$ cat config.mk
export PLATFORM = ihp-sg13g2
export DESIGN_NAME = servo_ramp_ctrl
export DESIGN_NICKNAME = d
export VERILOG_FILES = /design/src/rtl/servo_ramp_ctrl.sv
export SDC_FILE = /design/constraint.sdc
export NUM_CORES = 1
export LEC_CHECK = 0
export BUFFER_PORTS_ARGS = -buffer_cell sg13g2_buf_1
export CELL_PAD_IN_SITES_DETAIL_PLACEMENT = 1
export CELL_PAD_IN_SITES_GLOBAL_PLACEMENT = 1
export CORE_AREA = 20 20 108 176
export CTS_CLUSTER_DIAMETER = 30
export DETAILED_ROUTE_END_ITERATION = 10
export DIE_AREA = 0 0 128 196
export PLACE_DENSITY = 0.89
export SLEW_MARGIN = 20
export SYNTH_ARGS = -nofsm -noshare
export SYNTH_HDL_FRONTEND = slang
export SYNTH_SLANG_ARGS = --single-unit
$ cat constraint.sdc
create_clock -name clkin -period 2.3 [get_ports clkin]
set_clock_uncertainty 0.05 [all_clocks]
set_input_delay 0.23 -clock clkin [delete_from_list [all_inputs] [get_ports clkin]]
set_output_delay 0.23 -clock clkin [all_outputs]
set_load 0.02 [all_outputs]
$ cat src/rtl/servo_ramp_ctrl.sv
// Servo position ramp controller: steps pos_out toward a commanded target once per PWM frame.
// Define SERVO_RAMP_HOME_EN to add an idle timeout that ramps back to RESET_POS.
module servo_ramp_ctrl #(
    parameter int unsigned FRAME_LEN     = 1500,
    parameter int unsigned STEP          = 1,
    parameter int unsigned POS_MIN       = 0,
    parameter int unsigned POS_MAX       = 255,
    parameter int unsigned RESET_POS     = 75,
    parameter int unsigned SETTLE_FRAMES = 4,
    parameter int unsigned IDLE_FRAMES   = 50
) (
    input  logic       clkin,
    input  logic       rstn,
    input  logic       cmd_valid,
    input  logic [7:0] cmd_pos,
    output logic       cmd_ready,
    output logic [7:0] pos_out,
    output logic       frame_tick,
    output logic       busy
);

    if (FRAME_LEN < 2 || FRAME_LEN > 8191 || STEP < 1 || STEP > 255 ||
        POS_MAX > 255 || POS_MIN > POS_MAX || RESET_POS < POS_MIN || RESET_POS > POS_MAX ||
        SETTLE_FRAMES > 255 || IDLE_FRAMES < 1 || IDLE_FRAMES > 65535) begin : g_param_check
        $fatal(1, "servo_ramp_ctrl: illegal parameter set");
    end

    typedef enum logic [1:0] {
        StIdle,
        StRamp,
        StSettle
    } state_e;

    localparam logic [12:0] FrameLast  = 13'(FRAME_LEN - 1);
    localparam logic [8:0]  PosMin9    = 9'(POS_MIN);
    localparam logic [8:0]  PosMax9    = 9'(POS_MAX);
    localparam logic [7:0]  ResetPos   = 8'(RESET_POS);
    localparam logic [8:0]  Step9      = 9'(STEP);
    localparam logic [7:0]  SettleInit = 8'(SETTLE_FRAMES);

    state_e      state_q, state_d;
    logic [12:0] cnt_q, cnt_d;
    logic        frame_tick_q, frame_tick_d;
    logic [7:0]  pos_q, pos_d;
    logic [7:0]  target_q, target_d;
    logic [7:0]  settle_q, settle_d;

    logic        accept;
    logic        start;
    logic [7:0]  start_target;
    logic [7:0]  cmd_clamped;
    logic [8:0]  cmd9;
    logic [8:0]  below_min;
    logic [8:0]  above_max;
    logic [8:0]  pos9, tgt9, diff9, stepped9;

`ifdef SERVO_RAMP_HOME_EN
    localparam logic [15:0] IdleLimit = 16'(IDLE_FRAMES);
    logic [15:0] idle_q, idle_d;
    logic        timeout;
`endif

    assign cmd_ready  = (state_q == StIdle);
    assign busy       = (state_q != StIdle);
    assign pos_out    = pos_q;
    assign frame_tick = frame_tick_q;
    assign accept     = cmd_valid & cmd_ready;

    // The tick flop is loaded with the compare of the next count, so it is high
    // exactly while cnt_q sits at FRAME_LEN-1.
    always_comb begin
        cnt_d        = (cnt_q == FrameLast) ? 13'd0 : cnt_q + 13'd1;
        frame_tick_d = (cnt_d == FrameLast);
    end

    // Clamp via sign bits of 9-bit differences to avoid constant-range compares.
    always_comb begin
        cmd9      = {1'b0, cmd_pos};
        below_min = cmd9 - PosMin9;
        above_max = PosMax9 - cmd9;
        if (below_min[8]) begin
            cmd_clamped = PosMin9[7:0];
        end else if (above_max[8]) begin
            cmd_clamped = PosMax9[7:0];
        end else begin
            cmd_clamped = cmd_pos;
        end
    end

    // One ramp step at 9 bits: never wraps and never passes the target.
    always_comb begin
        pos9 = {1'b0, pos_q};
        tgt9 = {1'b0, target_q};
        if (tgt9 > pos9) begin
            diff9    = tgt9 - pos9;
            stepped9 = (diff9 <= Step9) ? tgt9 : pos9 + Step9;
        end else begin
            diff9    = pos9 - tgt9;
            stepped9 = (diff9 <= Step9) ? tgt9 : pos9 - Step9;
        end
    end

`ifdef SERVO_RAMP_HOME_EN
    assign timeout      = (state_q == StIdle) && (idle_q == IdleLimit) && !cmd_valid;
    assign start        = accept | timeout;
`else
    assign start        = accept;
`endif
    assign start_target = accept ? cmd_clamped : ResetPos;

    always_comb begin
        state_d  = state_q;
        pos_d    = pos_q;
        target_d = target_q;
        settle_d = settle_q;
`ifdef SERVO_RAMP_HOME_EN
        idle_d   = idle_q;
`endif
        case (state_q)
            StIdle: begin
`ifdef SERVO_RAMP_HOME_EN
                if (frame_tick_q) begin
                    idle_d = idle_q + 16'd1;
                end
`endif
                if (start) begin
                    target_d = start_target;
                    settle_d = SettleInit;
                    state_d  = (start_target != pos_q) ? StRamp : StSettle;
`ifdef SERVO_RAMP_HOME_EN
                    idle_d   = 16'd0;
`endif
                end
            end
            StRamp: begin
                if (frame_tick_q) begin
                    pos_d = stepped9[7:0];
                    if (stepped9[7:0] == target_q) begin
                        state_d  = StSettle;
                        settle_d = SettleInit;
                    end
                end
            end
            StSettle: begin
                if (frame_tick_q) begin
                    if (settle_q == 8'd0) begin
                        state_d = StIdle;
                    end else begin
                        settle_d = settle_q - 8'd1;
                    end
                end
            end
            default: state_d = StIdle;
        endcase
    end

    always_ff @(posedge clkin or posedge rstn) begin
        if (rstn) begin
            state_q      <= StIdle;
            cnt_q        <= 13'd0;
            frame_tick_q <= 1'b0;
            pos_q        <= ResetPos;
            target_q     <= ResetPos;
            settle_q     <= 8'd0;
`ifdef SERVO_RAMP_HOME_EN
            idle_q       <= 16'd0;
`endif
        end else begin
            state_q      <= state_d;
            cnt_q        <= cnt_d;
            frame_tick_q <= frame_tick_d;
            pos_q        <= pos_d;
            target_q     <= target_d;
            settle_q     <= settle_d;
`ifdef SERVO_RAMP_HOME_EN
            idle_q       <= idle_d;
`endif
        end
    end

endmodule

==> reports/metrics.cfg, run 1 <==
[logic_synthesis]
syn_inst = 484
synth_xor_area_frac = 0.05960
ys_seq_area_frac = 0.3095
synth_warnings = 1
synth_ff_type = dfrbpq_1
synth_common_cells = 56 x nand2_1, 56 x o21ai_1, 42 x nor2_1
synth_cell_type_count = 34
avgSynthCellArea_um2 = 13.08
yosysTopAreaCell = dfrbpq_1
synth_compound_area_frac = 0.1985
synth_comb_area_leader = simple AND/OR/NAND/NOR gates
netlist_area_mm2 = 0.006332
muxShareOfSynthArea = 0.008596
yosysTopAreaCellShare = 0.3095
syn-num-nets = 495
synthSimpleGateAreaFrac = 0.3244
synth.top_cells.by_area = dfrbpq_1 31%, o21ai_1 8.0%, nand2_1 6.4%
ys_seq_elements = 40

[route]
antenna_left = 0
vias_per_cell = 7.351
drc = 0
vias = 4043
wl_per_cell_um = 30.33
dr.pass1.iters = 4
dr.first_iter.drc_count = 413
totalWireLength_um = 16680

[sta]
fin_crit_sh = 0.9746
fin_ws_ns = 0.05837
slew_viol_final = 0
finalSetupTns_ns = 0
max_slew_margin = 0.7398
min_period_ns = 2.242
rsz0062_at_grt = true
finalHoldViolCount = 0
drv_fanout = 0
fmax_ghz = 0.4461
setup_violations = 0
tightest_slew_ns = 0.6524

[setup_path]
cpPeakStageDelay_ns = 0.21
critical_path_required_ns = 2.28
crit_family = compound AO/OA/AOI/OAI gates
cp_num_buf_inv = 4
worstSetupPathDepth = 14
cp-end-kind = flop
crit_slowest_cell = dfrbpq_2
crit_arrival_ns = 2.22
worst_setup_path_start_kind = flop
ff2ff_path_depth = 14
cp_cell_sequence = nor2b_2 > a221oi_1 > buf_2 > o21ai_1 > buf_1 > nor3_2 > or3_1 > a221oi_1 > buf_1 > buf_1 > a21oi_1 > a221oi_1 > a21oi_1 > o21ai_1
crit_fanout = 8
worstSetupPathType = flop to flop

[grt]
grt_max_degree = 9
grt_antenna_before_repair = 0
grt_pass1_wl_um = 24810
globalRoute.totalOverflow = 0
first_global_vias = 3580
grtUsageTotal = 0.08950

[clock_network]
cts_buffer_depth = 2
cts_root_buffer = buf_8
clk_latency_ns = 0.17
ctsHoldBuffers = 0
clk_pin_slew_ns = 0.03
cts_max_level = 3
cts_tree = done
cts_made_buffers = 9
clkSinkCount = 40

[placed_design]
dp.cells = 519
io_buffers = 21
place.gp.congestion = 0.4992
place_ws_ns = -0.06028
dp_hpwl_um = 13120

[power_and_ir_drop]
leakagePower_nw = 364.8
p_switching_uw = 197.5
power_frac_seq = 0.652
p_sw_frac = 0.1402
clkPwrFrac = 0.332
p_total_mw = 1.408
ir_worst_vdd_mv = 2.704
p_int_mw = 1.210
power_frac_comb = 0.017
pwr_density_cell_mw_per_mm2 = 205.3

[die]
num_io_pins = 22
die_area_mm2 = 0.02509
initial_core_util = 0.4768
coreArea_mm2 = 0.01328
die_x_um = 128
tap-cell-count = 0
die_h_um = 196
num_rows = 40

[cells_and_area]
final_cells = 550
nNetsFinal = 563
drive_gt1_frac = 0.08727
areaGrowthSynthToFinish_pct = 8.338
antennaDiodeCount = 0

[run]
drv_cap = 0

[worst_hold_path]
hold_depth = 2
hold_class = primary input to flop

[status]
status = complete, no violations

path summary, 6_finish.rpt:
check	from	endpoint	slack, ns
max reg2reg	pos_out[0]	pos_out[5]	0.06
max in group asynchronous	rstn	target_q[0]	1.43
min	cmd_pos[3]	target_q[3]	0.20
min reg2reg	settle_q[7]	settle_q[7]	0.23
min in group asynchronous	rstn	frame_tick	0.28
max	pos_out[0]	pos_out[5]	0.06
kinds of logic (layout without fill, tap and decap cells):
kind of cell,count (synthesis),in the layout
AND/OR/NAND/NOR,229,229
multiplexers,3,3
buffers and inverters,66,132
flip-flops,40,40
AO/OA/AOI/OAI,120,120
XOR/XNOR,26,26
routing by layer:
| layer | wire length (um) | global-route usage | part of all wire | vias up |
|---|---|---|---|---|
| Metal2 | 9666 | 0.2758 | 0.58 | 1939 |
| Metal1 | - | - | - | 1859 |
| Metal3 | 5063 | 0.09012 | 0.30 | 243 |
| Metal4 | 1939 | 0.01309 | 0.12 | 2 |
| Metal5 | 10 | 0 | 0.00060 | - |
power groups by stage:
| stage | Clock [mW] | Sequential [mW] | Combinational, mW |
|---|---|---|---|
| 4_1_cts | 0.472 | 0.917 | 0.0236 |
| 3_3_place_gp | 0 | 0.925 | 0.0227 |
| 6_report | 0.467 | 0.918 | 0.0235 |
| 5_1_grt | 0.499 | 0.917 | 0.0257 |
| 3_5_place_dp | 0 | 0.925 | 0.0237 |
| 2_1_floorplan | 0 | 0.925 | 0.00953 |
layout by cell type, fill, tap and decap left out, drive strengths merged, types with 7 or more instances in the layout:
master and count:
nand4 13, nor2b 13, nand2 57, nor4 12, inv 31, a221oi 19, or2 7, nor2 42
xor2 16, buf 101, nor3 25, nand2b 21, a21o 14, xnor2 10, o21ai 56, dfrbpq 40
a22oi 8, a21oi 23, nand3 18
cell type report:
class | count | area, um2
inverter | 31 | 168.7
multi-input combinational | 378 | 3814
fill | 997 | 6421
timing repair buffer | 92 | 694.9
sequential | 40 | 1970
clock buffer | 9 | 212.3
state kept, by name, indices dropped and copies added, names as in the netlist:
| name | cells |
|---|---|
| settle_q | 8 |
| frame_tick | 1 |
| cnt_q | 13 |
| state_q | 2 |
| pos_out | 8 |
| target_q | 8 |
timing repair:
item / CTS / global route
gates resized for setup: 1 / 24
pin swaps: 3 / 13
setup endpoints to repair: 10 / 17
setup buffers: 10 / 12
gates cloned: 0 / 0
metrics by stage:
stage / hold WS [ns] / area, um2 / utilization
after CTS: 0.1940 / 6690 / 0.5037
after floorplan: 0.1967 / 6332 / -
final: 0.2014 / 6860 / 0.5165
after global routing: 0.1914 / 6860 / 0.5165
after global placement: 0.2069 / 6387 / 0.4809
after detailed placement: 0.2203 / 6387 / 0.4809
Note: power is estimated with default switching activity, not from simulation.
==> run 2, diff against run 1 <==
==> constraint.sdc (replaced) <==
create_clock -name clkin -period 2.3 [get_ports clkin]
set_clock_uncertainty 0.05 [all_clocks]
set_input_delay 0.345 -clock clkin [delete_from_list [all_inputs] [get_ports clkin]]
set_output_delay 0.345 -clock clkin [all_outputs]
set_load 0.02 [all_outputs]
==> run 2 against run 1 <==
Against the previous run: the run now ends with negative setup slack unresolved; first-iteration DRC count is 0.73% higher; count of clock-buffer cells in the layout stayed put; fmax fell by 7.9%; sequential share of layout area is 0.43 points lower; setup slack worse by 0.19 ns; global-route usage decreased by 0.23 points; utilization rose by 0.83 points; clock power increased by 1%; hold slack better by 0.034 ns.
==> reports/metrics.cfg, run 2 (synthesized netlist as in run 1, its figures left out) <==
[status]
status = finished, violations left  ; was complete, no violations
violations = negative setup slack

[cells_and_area]
drive_gt1_frac = 0.09397  ; was 0.08727
areaGrowthSynthToFinish_pct = 10.09  ; was 8.338%
mostFrequentLayoutCell = buf_1  ; unchanged
largest_register_ffs = 13  ; unchanged
antennaDiodeCount = 0  ; unchanged
largest-register = cnt_q  ; unchanged
nNetsFinal = 577  ; was 563
fill_cells = 1015  ; was 997
multiInputGateArea_mm2 = 0.003763  ; was 0.003814 mm2
regArea_mm2 = 0.001972  ; was 0.001970 mm2
final_cell_mix = 85 x buf_1, 56 x nand2_1, 56 x o21ai_1  ; was 83 x buf_1, 56 x o21ai_1, 55 x nand2_1

[clock_network]
clk_pin_slew_ns = 0.03  ; about the same
cts_max_level = 3  ; unchanged
clk_latency_ns = 0.17  ; about the same
cts_tree = done  ; unchanged
cts_buffer_depth = 2  ; unchanged
cts_root_buffer = buf_8  ; unchanged
ctsHoldBuffers = 0  ; unchanged
clkSinkCount = 40  ; unchanged
cts_made_buffers = 9  ; unchanged

[setup_path]
cp_num_buf_inv = 5  ; was 4
critical_path_required_ns = 2.31  ; was 2.28 ns
cp-end-kind = flop  ; unchanged
crit_end = settle_q[0]  ; was pos_out[5]
rr_startpoint = pos_out[0]  ; unchanged
worstSetupPathType = flop to flop  ; unchanged
cp_common_cell = o21ai_1
cpPeakStageDelay_ns = 0.38  ; was 0.21 ns
worst_setup_path_start_kind = flop  ; unchanged
ff2ff_path_depth = 15  ; was 14
worstSetupPathDepth = 15  ; was 14
startpoint = pos_out[0]  ; unchanged
crit_arrival_ns = 2.44  ; was 2.22 ns
crit_family = simple AND/OR/NAND/NOR gates  ; was compound AO/OA/AOI/OAI gates
cp_cell_sequence = buf_8 > buf_8 > or2_1 > buf_1 > nor4_1 > nand2_1 > o21ai_1 > nor2_1 > o21ai_1 > nand3_1 > a221oi_1 > buf_2 > o21ai_1 > buf_2 > mux2_1  ; was nor2b_2 > a221oi_1 > buf_2 > o21ai_1 > buf_1 > nor3_2 > or3_1 > a221oi_1 > buf_1 > buf_1 > a21oi_1 > a221oi_1 > a21oi_1 > o21ai_1
crit_slowest_cell = nor4_1  ; was dfrbpq_2
crit_fanout = 7  ; was 8
r2r_setup_slack_ns = -0.13  ; was 0.06 ns
r2r-end = settle_q[0]  ; was pos_out[5]

[sta]
fin_ws_ns = -0.1336  ; was 0.05837 ns
min_period_ns = 2.434  ; was 2.242 ns
drv_fanout = 0  ; unchanged
fmax_ghz = 0.4109  ; was 0.4461 GHz
slew_viol_final = 0  ; unchanged
tightest_slew_ns = 0.6378  ; was 0.6524 ns
max_slew_margin = 0.7456  ; was 0.7398
timing.hold.ws_ns = 0.2352  ; was 0.2014 ns
rsz0062_at_grt = true  ; unchanged
setup_violations = 8  ; was 0
finalHoldViolCount = 0  ; unchanged
fin_crit_sh = 1.058  ; was 0.9746
finalSetupTns_ns = -0.9039  ; was 0 ns

[worst_hold_path]
hold_class = flop to flop  ; was primary input to flop

[route]
antenna_left = 0  ; unchanged
totalWireLength_um = 18000  ; was 16,680 um
vias = 4147  ; was 4,043
vias_per_cell = 7.353  ; was 7.351
dr.first_iter.drc_count = 416  ; was 413
drc = 0  ; unchanged
dr.pass1.iters = 5  ; was 4
wl_per_cell_um = 31.91  ; was 30.33 um

[die]
num_rows = 40  ; unchanged
die_x_um = 128  ; unchanged
num_io_pins = 22  ; unchanged
tap-cell-count = 0  ; unchanged
die_area_mm2 = 0.02509  ; unchanged
die_h_um = 196  ; unchanged
coreArea_mm2 = 0.01328  ; unchanged
initial_core_util = 0.4768  ; unchanged

[grt]
grt_antenna_before_repair = 0  ; unchanged
grtUsageTotal = 0.08723  ; was 0.08950
first_global_vias = 3652  ; was 3,580
grt_pass1_wl_um = 24440  ; was 24,810 um
globalRoute.totalOverflow = 0  ; unchanged
grt_max_degree = 9  ; unchanged

[power_and_ir_drop]
ir_worst_vdd_mv = 2.886  ; was 2.704 mV
pwr_density_cell_mw_per_mm2 = 202.8  ; was 205.3 mW/mm2
leakagePower_nw = 353.6  ; was 364.8 nW

[placed_design]
io_buffers = 21  ; unchanged
dp_hpwl_um = 12850  ; was 13,120 um
place_ws_ns = -0.009080  ; was -0.06028 ns
place.gp.congestion = 0.4905  ; was 0.4992

[run]
drv_cap = 0  ; unchanged

-- run 2: power by group --
part	internal [mW]	total, mW	switching [mW]
clock	0.287	0.472	0.185
sequential	0.918	0.918	0
combinational	0.00623	0.0244	0.0181
total	1.21	1.41	0.203
-- run 2: metal layers --
layer,track usage,up-vias,wire length [um]
Metal1,-,1888,-
Metal2,0.2518,1949,9437
Metal3,0.09360,310,5618
Metal4,0.02254,0,2940
Metal5,0,-,0
-- run 2: worst reg2reg max path, delay by kind of cell, from the launching register on --
family	cells	stage delay (ns)
and+or+nand+nor	5	0.99
buffers and inverters	5	0.54
AOI/OAI and AO/OA	4	0.43
DFF	1	0.19
muxes	1	0.12
-- run 2: worst min-delay path by stage --
stage | start | endpoint | slack (ns) | depth (start not counted)
finish | settle_q[7] | settle_q[7] | 0.24 | 2
global route | settle_q[7] | settle_q[7] | 0.25 | 2
CTS | settle_q[7] | settle_q[7] | 0.23 | 2
detailed placement | settle_q[7] | settle_q[7] | 0.22 | 2
global placement | settle_q[7] | settle_q[7] | 0.21 | 2
floorplan | settle_q[7] | settle_q[7] | 0.20 | 2
-- run 2: area by class of cell --
cell class / count / share of cell area
inverter: 31 / 0.02447
timing repair buffer: 106 / 0.1223
clock buffer: 9 / 0.03045
multi-input combinational: 378 / 0.5398
sequential: 40 / 0.2829
-- run 2: per-stage QoR --
| stage | std cells | cell area, um2 | power (mW) | utilization |
|---|---|---|---|---|
| floorplan | 484 | 6332 | 0.9346 | - |
| global placement | 517 | 6383 | 0.9473 | 0.4806 |
| detailed placement | 517 | 6383 | 0.9484 | 0.4806 |
| CTS | 529 | 6633 | 1.414 | 0.4995 |
| global route | 564 | 6971 | 1.446 | 0.5249 |
| finish | 564 | 6971 | 1.414 | 0.5249 |
-- run 2: what timing repair did --
item,CTS,global route
gates cloned,0,0
pin swaps,1,18
setup buffers,3,36
endpoints found under the hold margin,0,0
setup endpoints to repair,8,16
resized for setup,1,21
==> run 3, diff against run 2 <==
--- a/config.mk
+++ b/config.mk
@@ -12,6 +12,8 @@
 export CTS_CLUSTER_DIAMETER = 30
 export DETAILED_ROUTE_END_ITERATION = 10
 export DIE_AREA = 0 0 128 196
+export GPL_ROUTABILITY_DRIVEN = 0
+export GPL_TIMING_DRIVEN = 0
 export PLACE_DENSITY = 0.89
 export SLEW_MARGIN = 20
 export SYNTH_ARGS = -nofsm -noshare
==> run 3 against run 2 <==
Against the previous run: critical endpoint is now settle_q[5]; hold slack improved by 0.0016 ns; critical path depth did not move; utilization rose by 3.8 points; the flow now finishes without violations; global-route usage rose by 0.79 points; sequential power barely moved; clock power rose by 1%; critical path type unchanged; routed wire length rose by 8.0%.
==> reports/metrics.cfg, run 3 (synthesized netlist as in run 1, its figures left out) <==
[status]
status = complete, no violations  ; was finished, violations left

[worst_hold_path]
worstHoldStart = cnt_q[12]  ; was settle_q[7]
hold_class = flop to flop  ; unchanged

[setup_path]
startpoint = pos_out[5]  ; was pos_out[0]
crit_family = compound AO/OA/AOI/OAI gates  ; was simple AND/OR/NAND/NOR gates
rr_startpoint = pos_out[5]  ; was pos_out[0]
cp_common_cell = a221oi_1  ; was o21ai_1
cp_cell_sequence = buf_1 > buf_2 > inv_1 > a221oi_1 > nor3_1 > o21ai_1 > or3_1 > a221oi_1 > buf_8 > buf_16 > nor2_2 > a221oi_1 > o21ai_1 > buf_4 > a21o_1  ; was buf_8 > buf_8 > or2_1 > buf_1 > nor4_1 > nand2_1 > o21ai_1 > nor2_1 > o21ai_1 > nand3_1 > a221oi_1 > buf_2 > o21ai_1 > buf_2 > mux2_1
cp-end-kind = flop  ; unchanged
cpPeakStageDelay_ns = 0.23  ; was 0.38 ns
cp_num_buf_inv = 6  ; was 5
worstSetupPathType = flop to flop  ; unchanged
r2r_setup_slack_ns = 0.004  ; was -0.13 ns
worst_setup_path_start_kind = flop  ; unchanged
crit_arrival_ns = 2.31  ; was 2.44 ns
critical_path_required_ns = 2.31  ; about the same
crit_fanout = 8  ; was 7
crit_slowest_cell = a221oi_1  ; was nor4_1

[route]
drc = 0  ; unchanged
antenna_left = 0  ; unchanged
vias = 4359  ; was 4,147
totalWireLength_um = 19430  ; was 18,000 um
vias_per_cell = 7.363  ; was 7.353
wl_per_cell_um = 32.82  ; was 31.91 um
dr.first_iter.drc_count = 419  ; was 416
dr.pass1.iters = 4  ; was 5

[die]
initial_core_util = 0.4768  ; unchanged
die_area_mm2 = 0.02509  ; unchanged
die_x_um = 128  ; unchanged
num_rows = 40  ; unchanged
coreArea_mm2 = 0.01328  ; unchanged
die_h_um = 196  ; unchanged
tap-cell-count = 0  ; unchanged
num_io_pins = 22  ; unchanged

[clock_network]
clkSinkCount = 40  ; unchanged
cts_made_buffers = 9  ; unchanged
cts_tree = done  ; unchanged
cts_root_buffer = buf_8  ; unchanged
clk_latency_ns = 0.18  ; was 0.17 ns
ctsHoldBuffers = 0  ; unchanged
cts_buffer_depth = 2  ; unchanged
clk_pin_slew_ns = 0.03  ; about the same
cts_max_level = 3  ; unchanged

[grt]
grtUsageTotal = 0.09509  ; was 0.08723
grt_pass1_wl_um = 26420  ; was 24,440 um
globalRoute.totalOverflow = 0  ; unchanged
grt_antenna_before_repair = 0  ; unchanged
first_global_vias = 3768  ; was 3,652
grt_max_degree = 9  ; unchanged

[cells_and_area]
largest-register = cnt_q  ; unchanged
antennaDiodeCount = 0  ; unchanged
areaGrowthSynthToFinish_pct = 18.11  ; was 10.09%
post-route-util = 0.5631  ; was 0.5249
largest_register_ffs = 13  ; unchanged
post-route-cell-area_mm2 = 0.007479  ; was 0.006971 mm2
nNetsFinal = 605  ; was 577
final_cell_mix = 99 x buf_1, 56 x o21ai_1, 55 x nand2_1  ; was 85 x buf_1, 56 x nand2_1, 56 x o21ai_1
mostFrequentLayoutCell = buf_1  ; unchanged
drive_gt1_frac = 0.1233  ; was 0.09397
final_cells = 592  ; was 564
fill_cells = 979  ; was 1,015

[sta]
tightest_slew_ns = 0.6754  ; was 0.6378 ns
finalHoldViolCount = 0  ; unchanged
setup_violations = 0  ; was 8
slew_viol_final = 0  ; unchanged
fin_ws_ns = 0.003936  ; was -0.1336 ns
max_slew_margin = 0.7307  ; was 0.7456
drv_fanout = 0  ; unchanged
min_period_ns = 2.296  ; was 2.434 ns
fmax_ghz = 0.4355  ; was 0.4109 GHz
rsz0062_at_grt = true  ; unchanged
fin_crit_sh = 0.9983  ; was 1.058

[placed_design]
io_buffers = 21  ; unchanged
dp.cells = 530  ; was 517
dp_hpwl_um = 13630  ; was 12,850 um
place_area_mm2 = 0.006666  ; was 0.006383 mm2
place_ws_ns = -0.4676  ; was -0.009080 ns

[power_and_ir_drop]
leakagePower_nw = 331.7  ; was 353.6 nW
pwr_density_cell_mw_per_mm2 = 190.0  ; was 202.8 mW/mm2
ir_worst_vdd_mv = 3.060  ; was 2.886 mV

[run]
drv_cap = 0  ; unchanged

-- run 3: changes by cell type in the layout (fill, tap and decap cells not counted), moves of 2 or more --
cell | previous run | this run
dfrbpq_1 | 33 | 35
dfrbpq_2 | 7 | 5
buf_2 | 16 | 10
buf_1 | 85 | 99
buf_8 | 11 | 19
buf_4 | 3 | 13
buf_16 | 0 | 2
nor3_2 | 1 | 3
nor3_1 | 24 | 22
-- run 3: metal layers --
metal   wire length, um  global-route usage
Metal3             5780             0.09968
Metal4             3139            0.005635
Metal5               12                   0
Metal2            10500              0.2963
-- run 3: what timing repair did --
action	4_1_cts	5_1_grt
gates resized for setup	20	29
setup buffers	11	46
pin swaps	14	29
cloned	0	0
endpoints found under the setup margin	16	17
-- run 3: layout make-up --
| type | instances | area, um2 | share of cell area |
|---|---|---|---|
| Buffer | 31 | 422.8 | 0.05653 |
| Clock buffer | 9 | 212.3 | 0.02838 |
| Inverter | 31 | 172.4 | 0.02305 |
| Multi-Input combinational cell | 378 | 3801 | 0.5082 |
| Sequential cell | 40 | 1969 | 0.2632 |
| Timing Repair Buffer | 103 | 901.8 | 0.1206 |
-- run 3: final timing paths --
path / endpoint / cells past startpoint
worst max-delay path: settle_q[5] / 15
worst min-delay path: cnt_q[12] / 1
worst max register to register: settle_q[5] / 15
worst min register to register: cnt_q[12] / 1
max in group asynchronous: pos_out[1] / 5
min in group asynchronous: target_q[0] / 3
-- run 3: metrics by stage --
stage                     hold slack, ns  TNS, ns  power, mW
after floorplan                   0.1967        0     0.9346
after global placement            0.2070  -0.3377     0.9468
after detailed placement          0.2305   -5.522     0.9504
after CTS                         0.2393        0      1.421
after global routing              0.2527   -1.149      1.451
final                             0.2368        0      1.421
-- run 3: power breakdown --
| part | total, mW | internal [mW] | switching (mW) |
|---|---|---|---|
| logic | 0.0266 | 0.00629 | 0.0202 |
| registers | 0.917 | 0.917 | 0 |
| clock network | 0.478 | 0.287 | 0.190 |
| total | 1.42 | 1.21 | 0.211 |
